**src/rtl/prio_arb_pkg.sv**
```systemverilog
// Shared definitions for the prio_arb arbiter: FSM state encoding and the
// hold-counter width helper.
package prio_arb_pkg;

  typedef enum logic {
    IDLE  = 1'b0,
    GRANT = 1'b1
  } state_t;

  // Smallest width (at least 1) that can represent max_hold-1.
  function automatic int hold_width(input int max_hold);
    int w;
    w = 1;
    while ((1 << w) < max_hold) w++;
    return w;
  endfunction

endpackage

```
**src/rtl/prio_enc.sv**
```systemverilog
// Priority encoder: reports the highest set bit of req and whether any bit is set.
module prio_enc #(
  parameter int WIDTH_LOG = 4
) (
  input  logic [(1<<WIDTH_LOG)-1:0] req,
  output logic [WIDTH_LOG-1:0]      idx,
  output logic                      any
);

  localparam int WIDTH = 1 << WIDTH_LOG;

  // Ascending scan, so the last hit (highest index) wins.
  always_comb begin
    idx = '0;
    any = |req;
    for (int i = 0; i < WIDTH; i++) begin
      if (req[i]) idx = WIDTH_LOG'(i);
    end
  end

endmodule

```
**src/rtl/prio_arb.sv**
```systemverilog
// Single-grant arbiter with hold timeout. Fixed priority (highest index) by
// default; defining PRIO_ARB_RR_EN switches to downward round-robin.
module prio_arb
  import prio_arb_pkg::*;
#(
  parameter int WIDTH_LOG = 4,
  parameter int MAX_HOLD  = 16
) (
  input  logic                      clk,
  input  logic                      rst,
  input  logic [(1<<WIDTH_LOG)-1:0] req,
  input  logic                      done,
  output logic [(1<<WIDTH_LOG)-1:0] gnt,
  output logic [7:0]                gnt_idx,
  output logic                      gnt_vld,
  output logic                      timeout
);

  localparam int WIDTH = 1 << WIDTH_LOG;
  localparam int CNT_W = hold_width(MAX_HOLD);

  state_t               state;
  logic [WIDTH_LOG-1:0] cur_idx;
  logic [WIDTH_LOG-1:0] top_idx;
  logic [WIDTH_LOG-1:0] win_idx;
  logic                 top_any;
  logic [WIDTH-1:0]     win_onehot;
  logic [CNT_W-1:0]     cnt;
  logic                 hold_expired;

  prio_enc #(.WIDTH_LOG(WIDTH_LOG)) u_enc_all (
    .req (req),
    .idx (top_idx),
    .any (top_any)
  );

`ifdef PRIO_ARB_RR_EN
  logic [WIDTH_LOG-1:0] ptr;
  logic [WIDTH_LOG-1:0] low_idx;
  logic [WIDTH-1:0]     low_req;
  logic                 low_any;

  // Only requesters strictly below the last grantee compete first.
  for (genvar gi = 0; gi < WIDTH; gi++) begin : g_mask
    assign low_req[gi] = req[gi] & (WIDTH_LOG'(gi) < ptr);
  end

  prio_enc #(.WIDTH_LOG(WIDTH_LOG)) u_enc_low (
    .req (low_req),
    .idx (low_idx),
    .any (low_any)
  );

  assign win_idx = low_any ? low_idx : top_idx;
`else
  assign win_idx = top_idx;
`endif

  for (genvar gi = 0; gi < WIDTH; gi++) begin : g_dec
    assign win_onehot[gi] = (win_idx == WIDTH_LOG'(gi));
  end

  assign hold_expired = (MAX_HOLD > 0) && (cnt == CNT_W'(MAX_HOLD - 1));

  always_ff @(posedge clk) begin
    if (rst) begin
      state   <= IDLE;
      gnt     <= '0;
      gnt_idx <= '0;
      gnt_vld <= 1'b0;
      timeout <= 1'b0;
      cnt     <= '0;
      cur_idx <= '0;
`ifdef PRIO_ARB_RR_EN
      ptr     <= '0;
`endif
    end else begin
      timeout <= 1'b0;
      if (state == IDLE) begin
        if (top_any) begin
          state   <= GRANT;
          gnt     <= win_onehot;
          gnt_idx <= 8'(win_idx);
          cur_idx <= win_idx;
          gnt_vld <= 1'b1;
          cnt     <= '0;
`ifdef PRIO_ARB_RR_EN
          ptr     <= win_idx;
`endif
        end
      end else begin
        // done and a dropped request take precedence over the hold limit.
        if (done || !req[cur_idx] || hold_expired) begin
          state   <= IDLE;
          gnt     <= '0;
          gnt_vld <= 1'b0;
          timeout <= !done && req[cur_idx];
        end else if (cnt != {CNT_W{1'b1}}) begin
          cnt <= cnt + 1'b1;
        end
      end
    end
  end

endmodule

```
**config.mk**
```make
export PLATFORM = asap7
export DESIGN_NAME = prio_arb
export DESIGN_NICKNAME = d
export VERILOG_FILES = /design/src/rtl/prio_arb_pkg.sv /design/src/rtl/prio_enc.sv /design/src/rtl/prio_arb.sv
export SDC_FILE = /design/constraint.sdc
export NUM_CORES = 1
export LEC_CHECK = 0
export BUFFER_PORTS_ARGS = -buffer_cell BUFx4_ASAP7_75t_R
export CAP_MARGIN = 20
export CORE_MARGIN = 1
export CORE_UTILIZATION = 49
export CORNER = BC
export CTS_CLUSTER_DIAMETER = 50
export CTS_CLUSTER_SIZE = 20
export DETAILED_ROUTE_END_ITERATION = 12
export PLACE_DENSITY = 0.74
export SLEW_MARGIN = 20
export SYNTH_ARGS = -nofsm -noshare
export SYNTH_HDL_FRONTEND = slang
export SYNTH_SLANG_ARGS = --single-unit
```
**constraint.sdc**
```tcl
# times in ps, capacitances in fF
create_clock -name clk -period 230 [get_ports clk]
set_clock_uncertainty 15 [all_clocks]
set_input_delay 11.5 -clock clk [delete_from_list [all_inputs] [get_ports clk]]
set_output_delay 11.5 -clock clk [all_outputs]
set_load 3 [all_outputs]
```
; ---- After elaboration in Yosys (flattened, before gate mapping)
; Index checks and enable logic that the tools add are counted.
[op_classes]
n_reduce_logical = 12
n_bitwise = 2
eq_ne = 20
mux = 30
n_addsub = 1
magnitude_cmp = 1
[ops]
columns = cell, count
row1 = two-way mux 16 bit, 3
row2 = two-way mux 4 bit, 12
row3 = == test 4 bit (second input constant), 9
row4 = == test 4 x 3 -> 1 bit (second input constant), 4
row5 = OR reduction 16 bit, 1
row6 = two-way mux 3 bit, 4
row7 = == test 4 x 2 -> 1 bit (second input constant), 2
row8 = two-way mux 1 bit, 8
row9 = less-than comparator 4 x 5 -> 1 bit (second input constant), 1
row10 = adder 4 x 1 -> 4 bit (second input constant), 1
row11 = binary-select mux 1 bit (select 4 bit), 1
row12 = == test 4 x 1 -> 1 bit (second input constant), 1
row13 = logical NOT 4 bit, 1
row14 = two-way mux 2 bit, 2
row15 = != test 2 x 1 -> 1 bit (second input constant), 2
row16 = != test 4 bit (second input constant), 1
row17 = AND reduction 2 bit, 2
row18 = AND reduction 3 bit, 1
row19 = OR reduction 3 bit, 1
row20 = logical NOT 1 bit, 2
row21 = logical OR 1 bit, 2
row22 = != test 2 bit (second input constant), 1
row23 = NOT 1 bit, 2
row24 = nonzero test 2 bit, 1
row25 = logical AND 1 bit, 1
[word_totals]
output_inout_bits = 26
regBits = 27
in_bits = 19
word_cells = 72

; ---- Logic depth before layout (Yosys ltp)
; Gate-level depths: netlist of the first run.
[depth]
ltp_word = 18
ltp_mapped = 9
ltp_nobuf = 6

; ---- Cells and area by module
; Synthesis of the first run repeated with hierarchy kept, for this count alone.
[unflattened]
cells_unflattened = 211
hier_area_um2 = 25.340
[modules_own_cells]
columns = mod, instances, area_per_inst_um2, seq_area_each_um2, cells_per_inst
row1 = prio_arb, 1, 22.686, 7.873, 181
row2 = prio_enc, 1, 2.654, 0.000, 30

; ---- Worst setup path before layout of the first run
; Ideal clock, no wire load.
[synth_path]
kind = register -> register
startpoint = register cur_idx[0]
endpoint = register gnt[8]
arrival_ps = 206.0
synth_period_minus_slack_ps = 234.9
stages_incl_launch_ff = 9
path_buffers = 3
required_time_ps = 201.0
path_slack_ps = -4.9
setup_time_ps = 14.0
cell_sequence = DFFHQNx1 BUFx3 BUFx2 OA211x2 AOI211x1 AOI221x1 OR2x6 BUFx12f OAI22x1
[synth_between]
elab_chain_len = 7
[synth_rtl]
columns = element, line
row1 = from (decl), prio_arb.sv:23  ; logic [WIDTH_LOG-1:0] cur_idx;
row2 = from (signal assigned), prio_arb.sv:84  ; cur_idx <= win_idx;
row3 = binary-select mux 1 bit (select 4 bit), prio_arb.sv:93  ; if (done || !req[cur_idx] || hold_expired) begin
row4 = two-way mux 1 bit (implied by the code), prio_arb.sv:93
row5 = logical NOT 1 bit, prio_arb.sv:93
row6 = logical OR 1 bit (2 in series), prio_arb.sv:93
row7 = != test 2 x 1 -> 1 bit (no line), -
row8 = AND reduction 2 bit (no line), -
row9 = to (signal assigned), prio_arb.sv:82  ; gnt <= win_onehot;
row10 = to (decl), prio_arb.sv:13  ; output logic [(1<<WIDTH_LOG)-1:0] gnt,
; No other way between the ends. The select of a mux whose other input is x is not followed.
; A chain may end at the register's enable or synchronous reset.

; ---- Worst setup path in the final report of the first run
[layout_path]
startpoint = register cur_idx[2]
endpoint = register gnt[2]
; Same word-level chain as after synthesis.

==> results, run 1 <==
- The flow ran to the end, and the final reports show no timing, DRC or antenna violations.
- The final critical-path share of the clock period is 0.9774.
- The share of synthesized area in the top cell type comes to 0.3156.
- For this run, the total global-route usage over all layers was measured as 0.07597.
- The post-detailed-route via-to-cell ratio is 6.215.
- The finished layout holds 321 standard cells, fillers aside.
- The most common cell in the synthesized netlist is INVx1_ASAP7_75t_R.
- Measured along the y axis, the die boundary spans 9.135 um.
- In this run the number of H-tree levels came out at 1.
- The number of fill cells is 272.
- For the final routed database, the setup TNS stands at 0 ps.
- The total count of hold-check failures in the final report is 0.
- Data on the critical path is required at its endpoint by 243 ps.
- Walking the worst path, the cells encountered are AND2x2 > OA211x2 > AOI211x1 > AOI221x1 > OR2x6 > OAI22x1.
- The synthesized netlist occupies a cell area of 24.95 um2.
- The launching element type of the critical path is a register.
- The total power per unit cell area is 13,850 nW/um2.
- The clock net in this run drives a total of 27 sinks.
- The final count of pins violating max slew is 0.
- The via count of the first global-routing pass is 1,950.
- The number of instances in the placed design is 302.
- The design internal power is 0.0003218 W.
- Relative to the synthesized area, the layout overhead comes to 30.51%.
- Max-cap violations in this run came to 0.
- The root buffer cell chosen for the clock tree is BUFx2_ASAP7_75t_R.
- The starting density of the core is 0.5023.
- The yosys synthesis warning count is 1.
- The number of nets still failing antenna checks after routing is 0.
- The site row count is 26.
- Setup repair after global routing could not meet its margin everywhere.
- The cell type contributing the most total cell area after synthesis is DFFHQNx1_ASAP7_75t_R.
- The die covers 83.45 um2.
- The maximum clock insertion buffer count is 2.
- At the pin with the least slew margin, the transition time is 66.46 ps.
- The logic gate share of total power is 0.285.
- The antenna cell count is 0.
- In the post-synthesis netlist, the biggest area contributors are DFFHQNx1_ASAP7_75t_R, INVx1_ASAP7_75t_R, OAI22x1_ASAP7_75t_R.
- The netlist uses 36 different library cells.
- The class of the most critical setup path is register to register.
- Setup violations remaining at the end of the flow were counted as 0.
- In the synthesized netlist the async set-or-reset flop fraction comes to 0.
- The number of placed I/O pins is 45.
- For this run, design rule violations remaining after detail routing come to 0.
- IR analysis of the VDD net gives a maximum drop of 3.019 mV.
- The final estimated routing congestion in global placement is 0.4941.
- The top fanout value on the critical path is 11.
- The worst hold margin is 1.636 ps.
- The floorplan step set the die width to 9.135 um.
- The final-stage net count is 289.
- For this run, the slowest stage of the critical path takes 51 ps.
- The largest net degree at the start of global routing is 18.
- Of the cells placed in the final design, the portion with a size suffix greater than 1 is 0.4164.
- Counting flops and latches in the post-synthesis netlist gives 27.
- The worst path needs 224.8 ps of the cycle, external delays included.
- The number of gates resized after cts is 0.
- Counting every instance in the synthesized netlist gives 205.
- After legalization and detailed placement, the total HPWL measured 411.1 um.
- The timing-limited maximum frequency is 4449 MHz.
- Dividing the detail-routed wire length by the instance count gives 1.601 um.
- The sequential-to-total area share from yosys stat is 0.3156.
- The clock latency of the later-clocked register in the worst-skew pair is 39 ps.
- TritonCTS built the clock tree.
- For this block, the initial DRC count from the detailed router was 34.
- In this run the tightest slew margin relative to its limit is 0.7923.
- The data arrival time at the worst-slack endpoint is 238 ps.
- The switching share of power is 0.2861.
- The first global-routing pass estimated 849 um of wire.
- The CTS buffer count is 3.
- The class of the tightest hold or removal check is input pin to register.
- The master of the slowest instance on the critical path is DFFHQNx1_ASAP7_75t_R.
- The first detailed-routing pass took 2 iterations.
- For this design the static power due to leakage is 20.93 nW.
- The commonest cells after synthesis are INVx1_ASAP7_75t_R, DFFHQNx1_ASAP7_75t_R, NAND2x1_ASAP7_75t_R.
- Of the total power, registers draw 0.419.
- The net switching power is 0.0001290 W.
- The main flop type after synthesis is DFFHQNx1_ASAP7_75t_R.
- The clock network fraction of total power is 0.296.
- After clock tree synthesis, the clock-pin slew on the worst setup and hold paths is 35 ps.
- The total global routing overflow is 0.
- The mean instance size in the synthesized netlist is 0.1217 um2.
- The via count is 1,995.
- The area of the core is 49.66 um2.
- Wires add up to 514 um.
- The worst setup path is captured at a register.
- Port buffering added 40 buffers.
==> layer usage <==
layer,wire [um],global-route usage,up-vias
M1,-,-,836
M3,252,0.1483,101
M5,20,0.02853,0
M6,0,0,0
M2,208,0.1755,1034
M7,0,0,-
M4,33,0.01580,24
==> stage by stage <==
step / area (um2) / setup slack, ps / power [W] / util
5_1_grt: 32.56 / -1.539 / 0.0004601 / 0.6556
4_1_cts: 32.24 / 5.692 / 0.0004465 / 0.6491
3_5_place_dp: 30.78 / 3.357 / 0.0003152 / 0.6198
6_report: 32.56 / 5.206 / 0.0004508 / 0.6556
3_3_place_gp: 30.78 / 5.525 / 0.0003147 / 0.6198
2_1_floorplan: 25.09 / 2.563 / 0.0002823 / -
==> critical path, delay by kind of cell, from the launching register on <==
kind             cells  cell delay [ps]
flip-flops           1               51
AO/OA/AOI/OAI        4               90
AND/OR/NAND/NOR      2               55
==> state kept, by name (all words and copies together), names as in the netlist <==
signal,count
timeout,1
cnt,4
state,1
gnt,16
cur_idx,4
gnt_vld,1
==> layout by cell type (no fill, tap or decap), types with 2 or more instances in the layout <==
master and n:
BUFx4_ASAP7_75t_R 40, OR2x4_ASAP7_75t_R 5, AO21x1_ASAP7_75t_R 9, BUFx2_ASAP7_75t_R 16, AO32x1_ASAP7_75t_R 4, AO22x1_ASAP7_75t_R 3, BUFx3_ASAP7_75t_R 14, NOR2x1_ASAP7_75t_R 10
DFFHQNx1_ASAP7_75t_R 27, OR4x2_ASAP7_75t_R 5, AOI21x1_ASAP7_75t_R 4, AOI221x1_ASAP7_75t_R 3, OA211x2_ASAP7_75t_R 9, NAND2x1_ASAP7_75t_R 13, OR5x1_ASAP7_75t_R 2, AOI211x1_ASAP7_75t_R 4
OAI22x1_ASAP7_75t_R 11, AND2x2_ASAP7_75t_R 7, OAI21x1_ASAP7_75t_R 2, OR4x1_ASAP7_75t_R 3, OR3x1_ASAP7_75t_R 2, INVx1_ASAP7_75t_R 40, OR2x2_ASAP7_75t_R 2, OR3x4_ASAP7_75t_R 2
TIELOx1_ASAP7_75t_R 4, OA21x2_ASAP7_75t_R 4, BUFx6f_ASAP7_75t_R 2, AND3x1_ASAP7_75t_R 6, AND4x1_ASAP7_75t_R 7, OR2x6_ASAP7_75t_R 2
==> kinds of logic (layout without fill, tap and decap cells) <==
kind of cell | Yosys count | count (layout) | synth area share
and+or+nand+nor | 69 | 69 | 0.2770
AOI/OAI and AO/OA | 56 | 56 | 0.2858
buffers and inverters | 52 | 113 | 0.1198
DFF | 27 | 27 | 0.3156
other | 1 | 4 | 0.001753
==> layout make-up <==
cell class / instances / area (um2) / share of cell area
multi-input cells: 125 / 14.04 / 0.4313
flip-flops and latches: 27 / 7.873 / 0.2418
repair buffers: 69 / 6.546 / 0.2011
inverters: 40 / 1.750 / 0.05374
well taps: 52 / 1.516 / 0.04657
clock buffers: 4 / 0.6561 / 0.02015
tie cells: 4 / 0.1750 / 0.005374
==> worst paths after layout <==
kind | from | end | slack (ps) | depth (start not counted)
setup / recovery | cur_idx[2] | gnt[2] | 5 | 6
hold / removal | done | timeout | 2 | 5
setup reg to reg | cur_idx[2] | gnt[2] | 5 | 6
hold reg to reg | gnt[0] | gnt[0] | 22 | 1
==> power groups by stage <==
| stage | registers, W | logic, W | clock network, W |
|---|---|---|---|
| after floorplan | 0.000194 | 0.0000884 | 0 |
| after global placement | 0.000195 | 0.000119 | 0 |
| after detailed placement | 0.000195 | 0.000120 | 0 |
| after CTS | 0.000189 | 0.000124 | 0.000133 |
| after global routing | 0.000190 | 0.000134 | 0.000137 |
| final | 0.000189 | 0.000128 | 0.000133 |
==> repair_timing <==
item,CTS,global route
setup endpoints to repair,0,15
endpoints found under the hold margin,12,0
hold buffers,11,0
setup buffers,0,2
(Power assumes the default switching activity.)
==> inputs of run 2 (changes only) <==
Settings changed: BUFFER_PORTS_ARGS -buffer_cell BUFx4_ASAP7_75t_R to -buffer_cell BUFx2_ASAP7_75t_R.
==> results, run 2 (synthesis results as in run 1) <==
- The run finished with clean final reports.
- The class of the most critical setup path is register to register.
- The reg-to-reg startpoint is cur_idx[0].
- The critical path goes through BUFx6f > NAND2x1 > OA211x2 > AOI211x1 > AOI221x1 > OR2x6 > OAI22x1.
- The M4 layer usage reported by global route is 0.01964 (+0.003831).
- The M3 usage in global routing is 0.1545 (+0.006255).
- The master of the slowest instance on the critical path is DFFHQNx1_ASAP7_75t_R.
- The overall die area came to 83.45 um2 (unchanged).
- The number of placed I/O pins was 45 (unchanged).
- The site row count is 26 (unchanged).
- The number of fill cells came to 280 (+2.9%).
- The timing startpoint of the critical path is cur_idx[0].
- The count of clock tree sinks is 27 (unchanged).
- The proportion of layout cells with a drive suffix above 1 was 0.4164 (unchanged).
- The accumulated negative setup slack is 0 ps (unchanged).
- The cell sitting at the root of the clock tree is a BUFx2_ASAP7_75t_R.
- M2 is the most crowded layer.
- The worst setup path is launched from a register.
- The endpoint class of the critical path is a register.
- The post-detailed-route via-to-cell ratio is 6.333 (+1.9%).
- The number of nets still failing antenna checks after routing is 0 (unchanged).
- The number of cells on the worst reg-to-reg path was 7 (+1).
- The antenna cell count is 0 (unchanged).
- The register containing the most flip-flops in the final layout is gnt.
- The required time reported for the critical path endpoint is 246 ps (+2 ps).
- The total track usage is 0.07586 (-0.0001100).
- The number of instances in the placed design came to 303 (+0.33%).
- The time the worst path needs with I/O delays and setup is 224.5 ps (-0.3101 ps).
- The detailed-router iteration count before antenna repair is 3 (+1).
- Setup repair after global routing left no endpoint under its margin.
- The final count of pins violating max slew is 0 (unchanged).
- The data arrival time at the worst-slack endpoint was 240 ps (+2 ps).
- The static leakage power is 19.28 nW (-7.9%).
- The via count of the first global-routing pass was 1,888 (-3.2%).
- The H-tree depth reported by CTS is 1 (unchanged).
- The M3 wirelength from detailed routing is 250 um (-0.79%).
- The final instance count without filler cells was 321 (unchanged).
- The global routing M2 resource utilization is 0.1636 (-0.01193).
- The maximum vdd ir drop is 4.231 mV (+40%).
- Leaving out fill and tap cells, the most frequent cell in the layout is BUFx2_ASAP7_75t_R.
- The number of I/O port buffers is 40 (unchanged).
- The final estimated routing congestion in global placement came to 0.4927 (-0.28%).
- The wire length reported by the detailed router is 505 um (-1.8%).
- The vertical die dimension came to 9.135 um (unchanged).
- The final critical-path share of the clock period is 0.9760 (-0.001348).
- The total design power was 0.0004414 W (-2.1%).
- The number of gates resized after cts is 0 (unchanged).
- The total count of hold-check failures in the final report is 0 (unchanged).
- The post-route core utilization came to 0.6307 (-0.02496).
- The global-route wire length before repair is 841 um (-0.94%).
- The CTS buffer count is 3 (unchanged).
- The growth of design area from synthesis to finish is 25.54%.
- The total power per unit cell area is 14,090 nW/um2 (+1.8%).
- The end point of the critical path is gnt[0].
- The total global routing overflow came to 0 (unchanged).
- The delay of the slowest critical-path stage came to 45 ps (-6 ps).
- The clock-pin slew on the worst setup and hold paths is 36 ps (about the same).
- The number of buffers added to fix hold violations after cts came to 14 (+3).
- The worst-case headroom to the max-slew limit is 0.7932 (+0.0008420).
- The starting density of the core is 0.5023 (unchanged).
- In the final layout, the registers with the most flip-flops are gnt x16, cnt x4, cur_idx x4.
- The final-stage net count is 289 (unchanged).
- In the layout the commonest cells are BUFx2_ASAP7_75t_R, INVx1_ASAP7_75t_R, DFFHQNx1_ASAP7_75t_R.
- The number of flip-flops under the largest register name was 16 (unchanged).
- The wire length on M2 came to 197 um (-5.3%).
- The die span in x is 9.135 um (unchanged).
- The number of setup buffers added after CTS was 0 (unchanged).
- The clock tree from TritonCTS is built.
- The post-DP HPWL came to 410.5 um (-0.15%).
- The via count was 2,033 (+1.9%).
- The class of the tightest hold or removal check is input pin to register.
- The final-report setup violation count is 0 (unchanged).
- The maximum clock insertion buffer count is 2 (unchanged).
- The reg2reg setup slack was 6 ps (about the same).
- The area of the core was 49.66 um2 (unchanged).
- The largest net degree at the start of global routing was 18 (unchanged).
- The transition time at the pin with the least slew margin is 66.19 ps (-0.2693 ps).
- The worst register-to-register path ends at gnt[0].
- The wire length on M4 is 37 um (+12%).
- The detailed-route wire length per cell is 1.573 um (-1.8%).
- The DRC violation count after routing came to 0 (unchanged).
- The clock latency of the later-clocked register in the worst-skew pair came to 39 ps (about the same).
- The top fanout value on the critical path is 17 (+6).
- The max capacitance violation total came to 0 (unchanged).
- The iteration-0 DRC count of the detailed router came to 18 (-47%).
- The timing-limited maximum frequency came to 4455 MHz (+0.14%).
run 2: changes by cell type in the layout (fill, tap and decap cells not counted):
cell and change:
BUFx2_ASAP7_75t_R +41, BUFx4_ASAP7_75t_R -40, BUFx6f_ASAP7_75t_R -1
run 2: critical path, delay by kind of cell (launching register included):
kind,cells,cell delay [ps]
compound gates,4,90
flops,1,45
simple gates,2,40
buf+inv,1,20
run 2: worst min path at each step:
stage                       start  cells after the start  slack, ps  endpoint
final                     req[12]                      4          2   gnt[11]
after global routing      req[12]                      4          3   gnt[11]
after CTS                 req[12]                      4          1   gnt[11]
after detailed placement      rst                      2         15     state
after global placement        rst                      2         15     state
after floorplan           req[13]                      1          2   gnt[13]
run 2: metal layers:
layer	up-vias	part of all wire
M1	836	-
M2	1078	0.39
M3	95	0.50
M4	24	0.073
M5	0	0.038
M6	0	0
M7	-	0
run 2: area by class of cell:
class                           count  area, um2  area share
Tap cell                           52      1.516     0.04842
Sequential cell                    27      7.873      0.2514
Timing Repair Buffer               69      5.307      0.1695
Inverter                           40      1.750     0.05587
Tie cell                            4     0.1750    0.005587
Multi-Input combinational cell    125      14.04      0.4483
Clock buffer                        4     0.6561     0.02095
run 2: where the power goes:
part	leakage (nW)	internal, W	switching [W]
registers	4.40	0.000183	0.00000444
logic	14.3	0.0000535	0.0000663
clock network	0.587	0.0000761	0.0000579
total	19.3	0.000313	0.000129
run 2: stage by stage:
step,hold slack [ps],setup WS [ps],area (um2)
after floorplan,1.701,2.563,25.09
after global placement,14.61,7.124,29.64
after detailed placement,14.74,2.845,29.64
after CTS,1.329,8.224,31.32
after global routing,2.663,0.1744,31.32
final,1.922,5.516,31.32
==> inputs of run 3 (changes only) <==
Settings changed: CORE_UTILIZATION 49 to 55, PLACE_DENSITY 0.74 to 0.79.
Clock period 230 ps to 220 ps, I/O delays scaled along.
==> results, run 3 (synthesis results as in run 1) <==
- The number of flip-flops under the largest register name came to 16 (unchanged).
- The most common library cell in the layout ignoring fill and taps is BUFx2_ASAP7_75t_R.
- The global-route wire length before repair is 823 um (-2.1%).
- The final-report setup violation count was 9 (+9).
- The total power per unit cell area came to 13,100 nW/um2 (-7.1%).
- The final instance count without filler cells is 332 (+3.4%).
- The final count of pins violating max slew is 0 (unchanged).
- The buffers plus inverters on the worst setup path came to 1 (unchanged).
- The via count of the first global-routing pass is 1,908 (+1.1%).
- The total track usage is 0.08185 (+0.005992).
- The global routing M2 resource utilization is 0.1733 (+0.009745).
- The critical path in this run is classified as register to register.
- The timing-limited maximum frequency is 4511 MHz (+1.3%).
- The endpoint class of the critical path is a register.
- The sequential cell fraction of total power came to 0.469 (+0.044).
- The worst hold margin is 1.273 ps (-0.6494 ps).
- The via count is 2,060 (+1.3%).
- The switching share of power is 0.3310 (+0.03954).
- The clock-pin slew on the worst setup and hold paths was 37 ps (about the same).
- The data arrival time at the worst-slack endpoint is 235 ps (-5 ps).
- The register cell area after layout came to 7.888 um2 (+0.19%).
- The instance area at placement is 30.17 um2 (+1.8%).
- The number of nets still failing antenna checks after routing was 0 (unchanged).
- The post-detailed-route via-to-cell ratio was 6.205 (-2.0%).
- The most utilized layer in the global route result is M2.
- The design area is 32.22 um2 (+2.9%).
- The maximum vdd ir drop was 3.703 mV (-12%).
- The static leakage power came to 20.18 nW (+4.7%).
- The required time reported for the critical path endpoint is 234 ps (-12 ps).
- Setup repair after global routing could not meet its margin everywhere.
- The net switching power is 0.0001397 W (+8.6%).
- The final estimated routing congestion in global placement is 0.5177 (+5.1%).
- The largest delay contributor family on the critical path is compound AO/OA/AOI/OAI gates.
- The final reports fail on negative setup slack.
- The clock latency of the later-clocked register in the worst-skew pair is 40 ps (about the same).
- The launching element type of the critical path is a register.
- The final critical-path share of the clock period was 1.008 (+0.03160).
- The transition time at the pin with the least slew margin came to 68.80 ps (+2.614 ps).
- Ranked by flip-flop count, first place goes to gnt.
- The total global routing overflow came to 0 (unchanged).
- The final-stage net count is 304 (+5.2%).
- The maximum clock insertion buffer count was 2 (unchanged).
- The worst setup margin is -1.676 ps (-7.192 ps).
- The M3 usage in global routing was 0.1629 (+0.008410).
- The antenna cell count was 0 (unchanged).
- The count of clock tree sinks is 27 (unchanged).
- The accumulated negative setup slack is -7.840 ps (-7.840 ps).
- The multi-input combinational cell area is 14.04 um2 (unchanged).
- The top fanout value on the critical path is 11 (-6).
- The iteration-0 DRC count of the detailed router came to 40 (+22).
- The DRC violation count after routing is 0 (unchanged).
- The area of the core was 43.39 um2 (-13%).
- The detailed-route wire length per cell was 1.518 um (-3.5%).
- The number of I/O port buffers was 40 (unchanged).
- The post-DP HPWL is 399 um (-2.8%).
- Compared with the post-synthesis result, the final layout area differs by 29.17%.
- The delay of the slowest critical-path stage is 47 ps (+2 ps).
- The design internal power is 0.0002823 W (-9.7%).
- The starting density of the core is 0.5749 (+0.07258).
- The number of placed I/O pins was 45 (unchanged).
- The number of fill cells is 241 (-14%).
- The proportion of layout cells with a drive suffix above 1 is 0.4542 (+0.03787).
- The logic gate share of total power is 0.323 (+0.052).
- The H-tree depth reported by CTS is 1 (unchanged).
- The largest registers in the layout are gnt x16, cnt x4, cur_idx x4.
- The site row count is 24 (-7.7%).
- TritonCTS built the clock tree.
- The min-delay analysis places its worst path in the category input pin to register.
- The vertical die dimension was 8.734 um (-4.4%).
- The number of instances in the placed design is 306 (+0.99%).
- The worst-case headroom to the max-slew limit was 0.7850 (-0.008169).
- The largest net degree at the start of global routing is 18 (unchanged).
- The wire length reported by the detailed router was 504 um (-0.20%).
- The time the worst path needs with I/O delays and setup is 221.7 ps (-2.808 ps).
- The max capacitance violation total is 0 (unchanged).
- The run finished, with violations left.
- The clock network fraction of total power is 0.208 (-0.096).
- Leaving out fill and tap cells, the most frequent cells in the layout are BUFx2_ASAP7_75t_R, INVx1_ASAP7_75t_R, DFFHQNx1_ASAP7_75t_R, BUFx3_ASAP7_75t_R, NAND2x1_ASAP7_75t_R.
- The critical path goes through BUFx6f > NAND2x1 > OA211x2 > AOI211x1 > AOI221x1 > OR2x6 > OAI22x1.
- The worst setup slack after placement is 3.445 ps (+0.6003 ps).
- The overall die area is 76.28 um2 (-8.6%).
- The M4 layer usage reported by global route came to 0.02574 (+0.006101).
- The total count of hold-check failures in the final report is 0 (unchanged).
- The CTS buffer count is 3 (unchanged).
- The master of the slowest instance on the critical path is DFFHQNx1_ASAP7_75t_R.
- The cell chosen for the clock root is BUFx2_ASAP7_75t_R.
- The detailed-router iteration count before antenna repair is 4 (+1).
- The die span in x is 8.734 um (-4.4%).
==> run 3: worst paths after layout <==
kind	startpoint	end	slack, ps	cells past startpoint
max	cur_idx[0]	gnt[9]	-2	7
min	req[0]	cnt[3]	1	4
max reg2reg	cur_idx[0]	gnt[9]	-2	7
min reg2reg	gnt[1]	gnt[1]	21	1
==> run 3: final cells by class <==
type | count | share of cell area
tie cells | 4 | 0.005430
inverters | 40 | 0.05475
well taps | 48 | 0.04344
multi-input cells | 125 | 0.4357
repair buffers | 84 | 0.2054
flip-flops and latches | 27 | 0.2448
clock inverters | 1 | 0.003620
clock buffers | 3 | 0.006787
==> run 3: power groups by stage <==
| stage | clock network (W) | logic [W] | registers, W |
|---|---|---|---|
| 2_1_floorplan | 0 | 0.0000938 | 0.000203 |
| 3_3_place_gp | 0 | 0.000122 | 0.000204 |
| 3_5_place_dp | 0 | 0.000123 | 0.000204 |
| 4_1_cts | 0.0000884 | 0.000129 | 0.000198 |
| 5_1_grt | 0.0000933 | 0.000143 | 0.000198 |
| 6_report | 0.0000878 | 0.000136 | 0.000198 |
==> run 3: metal layers <==
metal  up-vias  wire (um)
M1         866          -
M2        1050        183
M3         115        250
M4          29         45
M5           0         24
M6           0          0
M7           -          0
==> run 3: worst reg2reg max path, stage delays in order, from the launching register on <==
cell and delay (ps):
DFFHQNx1_ASAP7_75t_R 47, BUFx6f_ASAP7_75t_R 18, NAND2x1_ASAP7_75t_R 8, OA211x2_ASAP7_75t_R 30, AOI211x1_ASAP7_75t_R 15, AOI221x1_ASAP7_75t_R 31
OR2x6_ASAP7_75t_R 33, OAI22x1_ASAP7_75t_R 13
==> run 3: metrics by stage <==
| step | utilization | power [W] |
|---|---|---|
| after floorplan | - | 0.0002970 |
| after global placement | 0.6952 | 0.0003264 |
| after detailed placement | 0.6952 | 0.0003270 |
| after CTS | 0.7282 | 0.0004148 |
| after global routing | 0.7426 | 0.0004344 |
| final | 0.7426 | 0.0004220 |
==> run 3: what timing repair did <==
action	CTS	global route
pin swaps	1	8
setup endpoints to repair	8	17
cloned	0	1
setup buffers	0	6
endpoints found under the hold margin	14	0
hold buffers	15	0
resized for setup	0	1
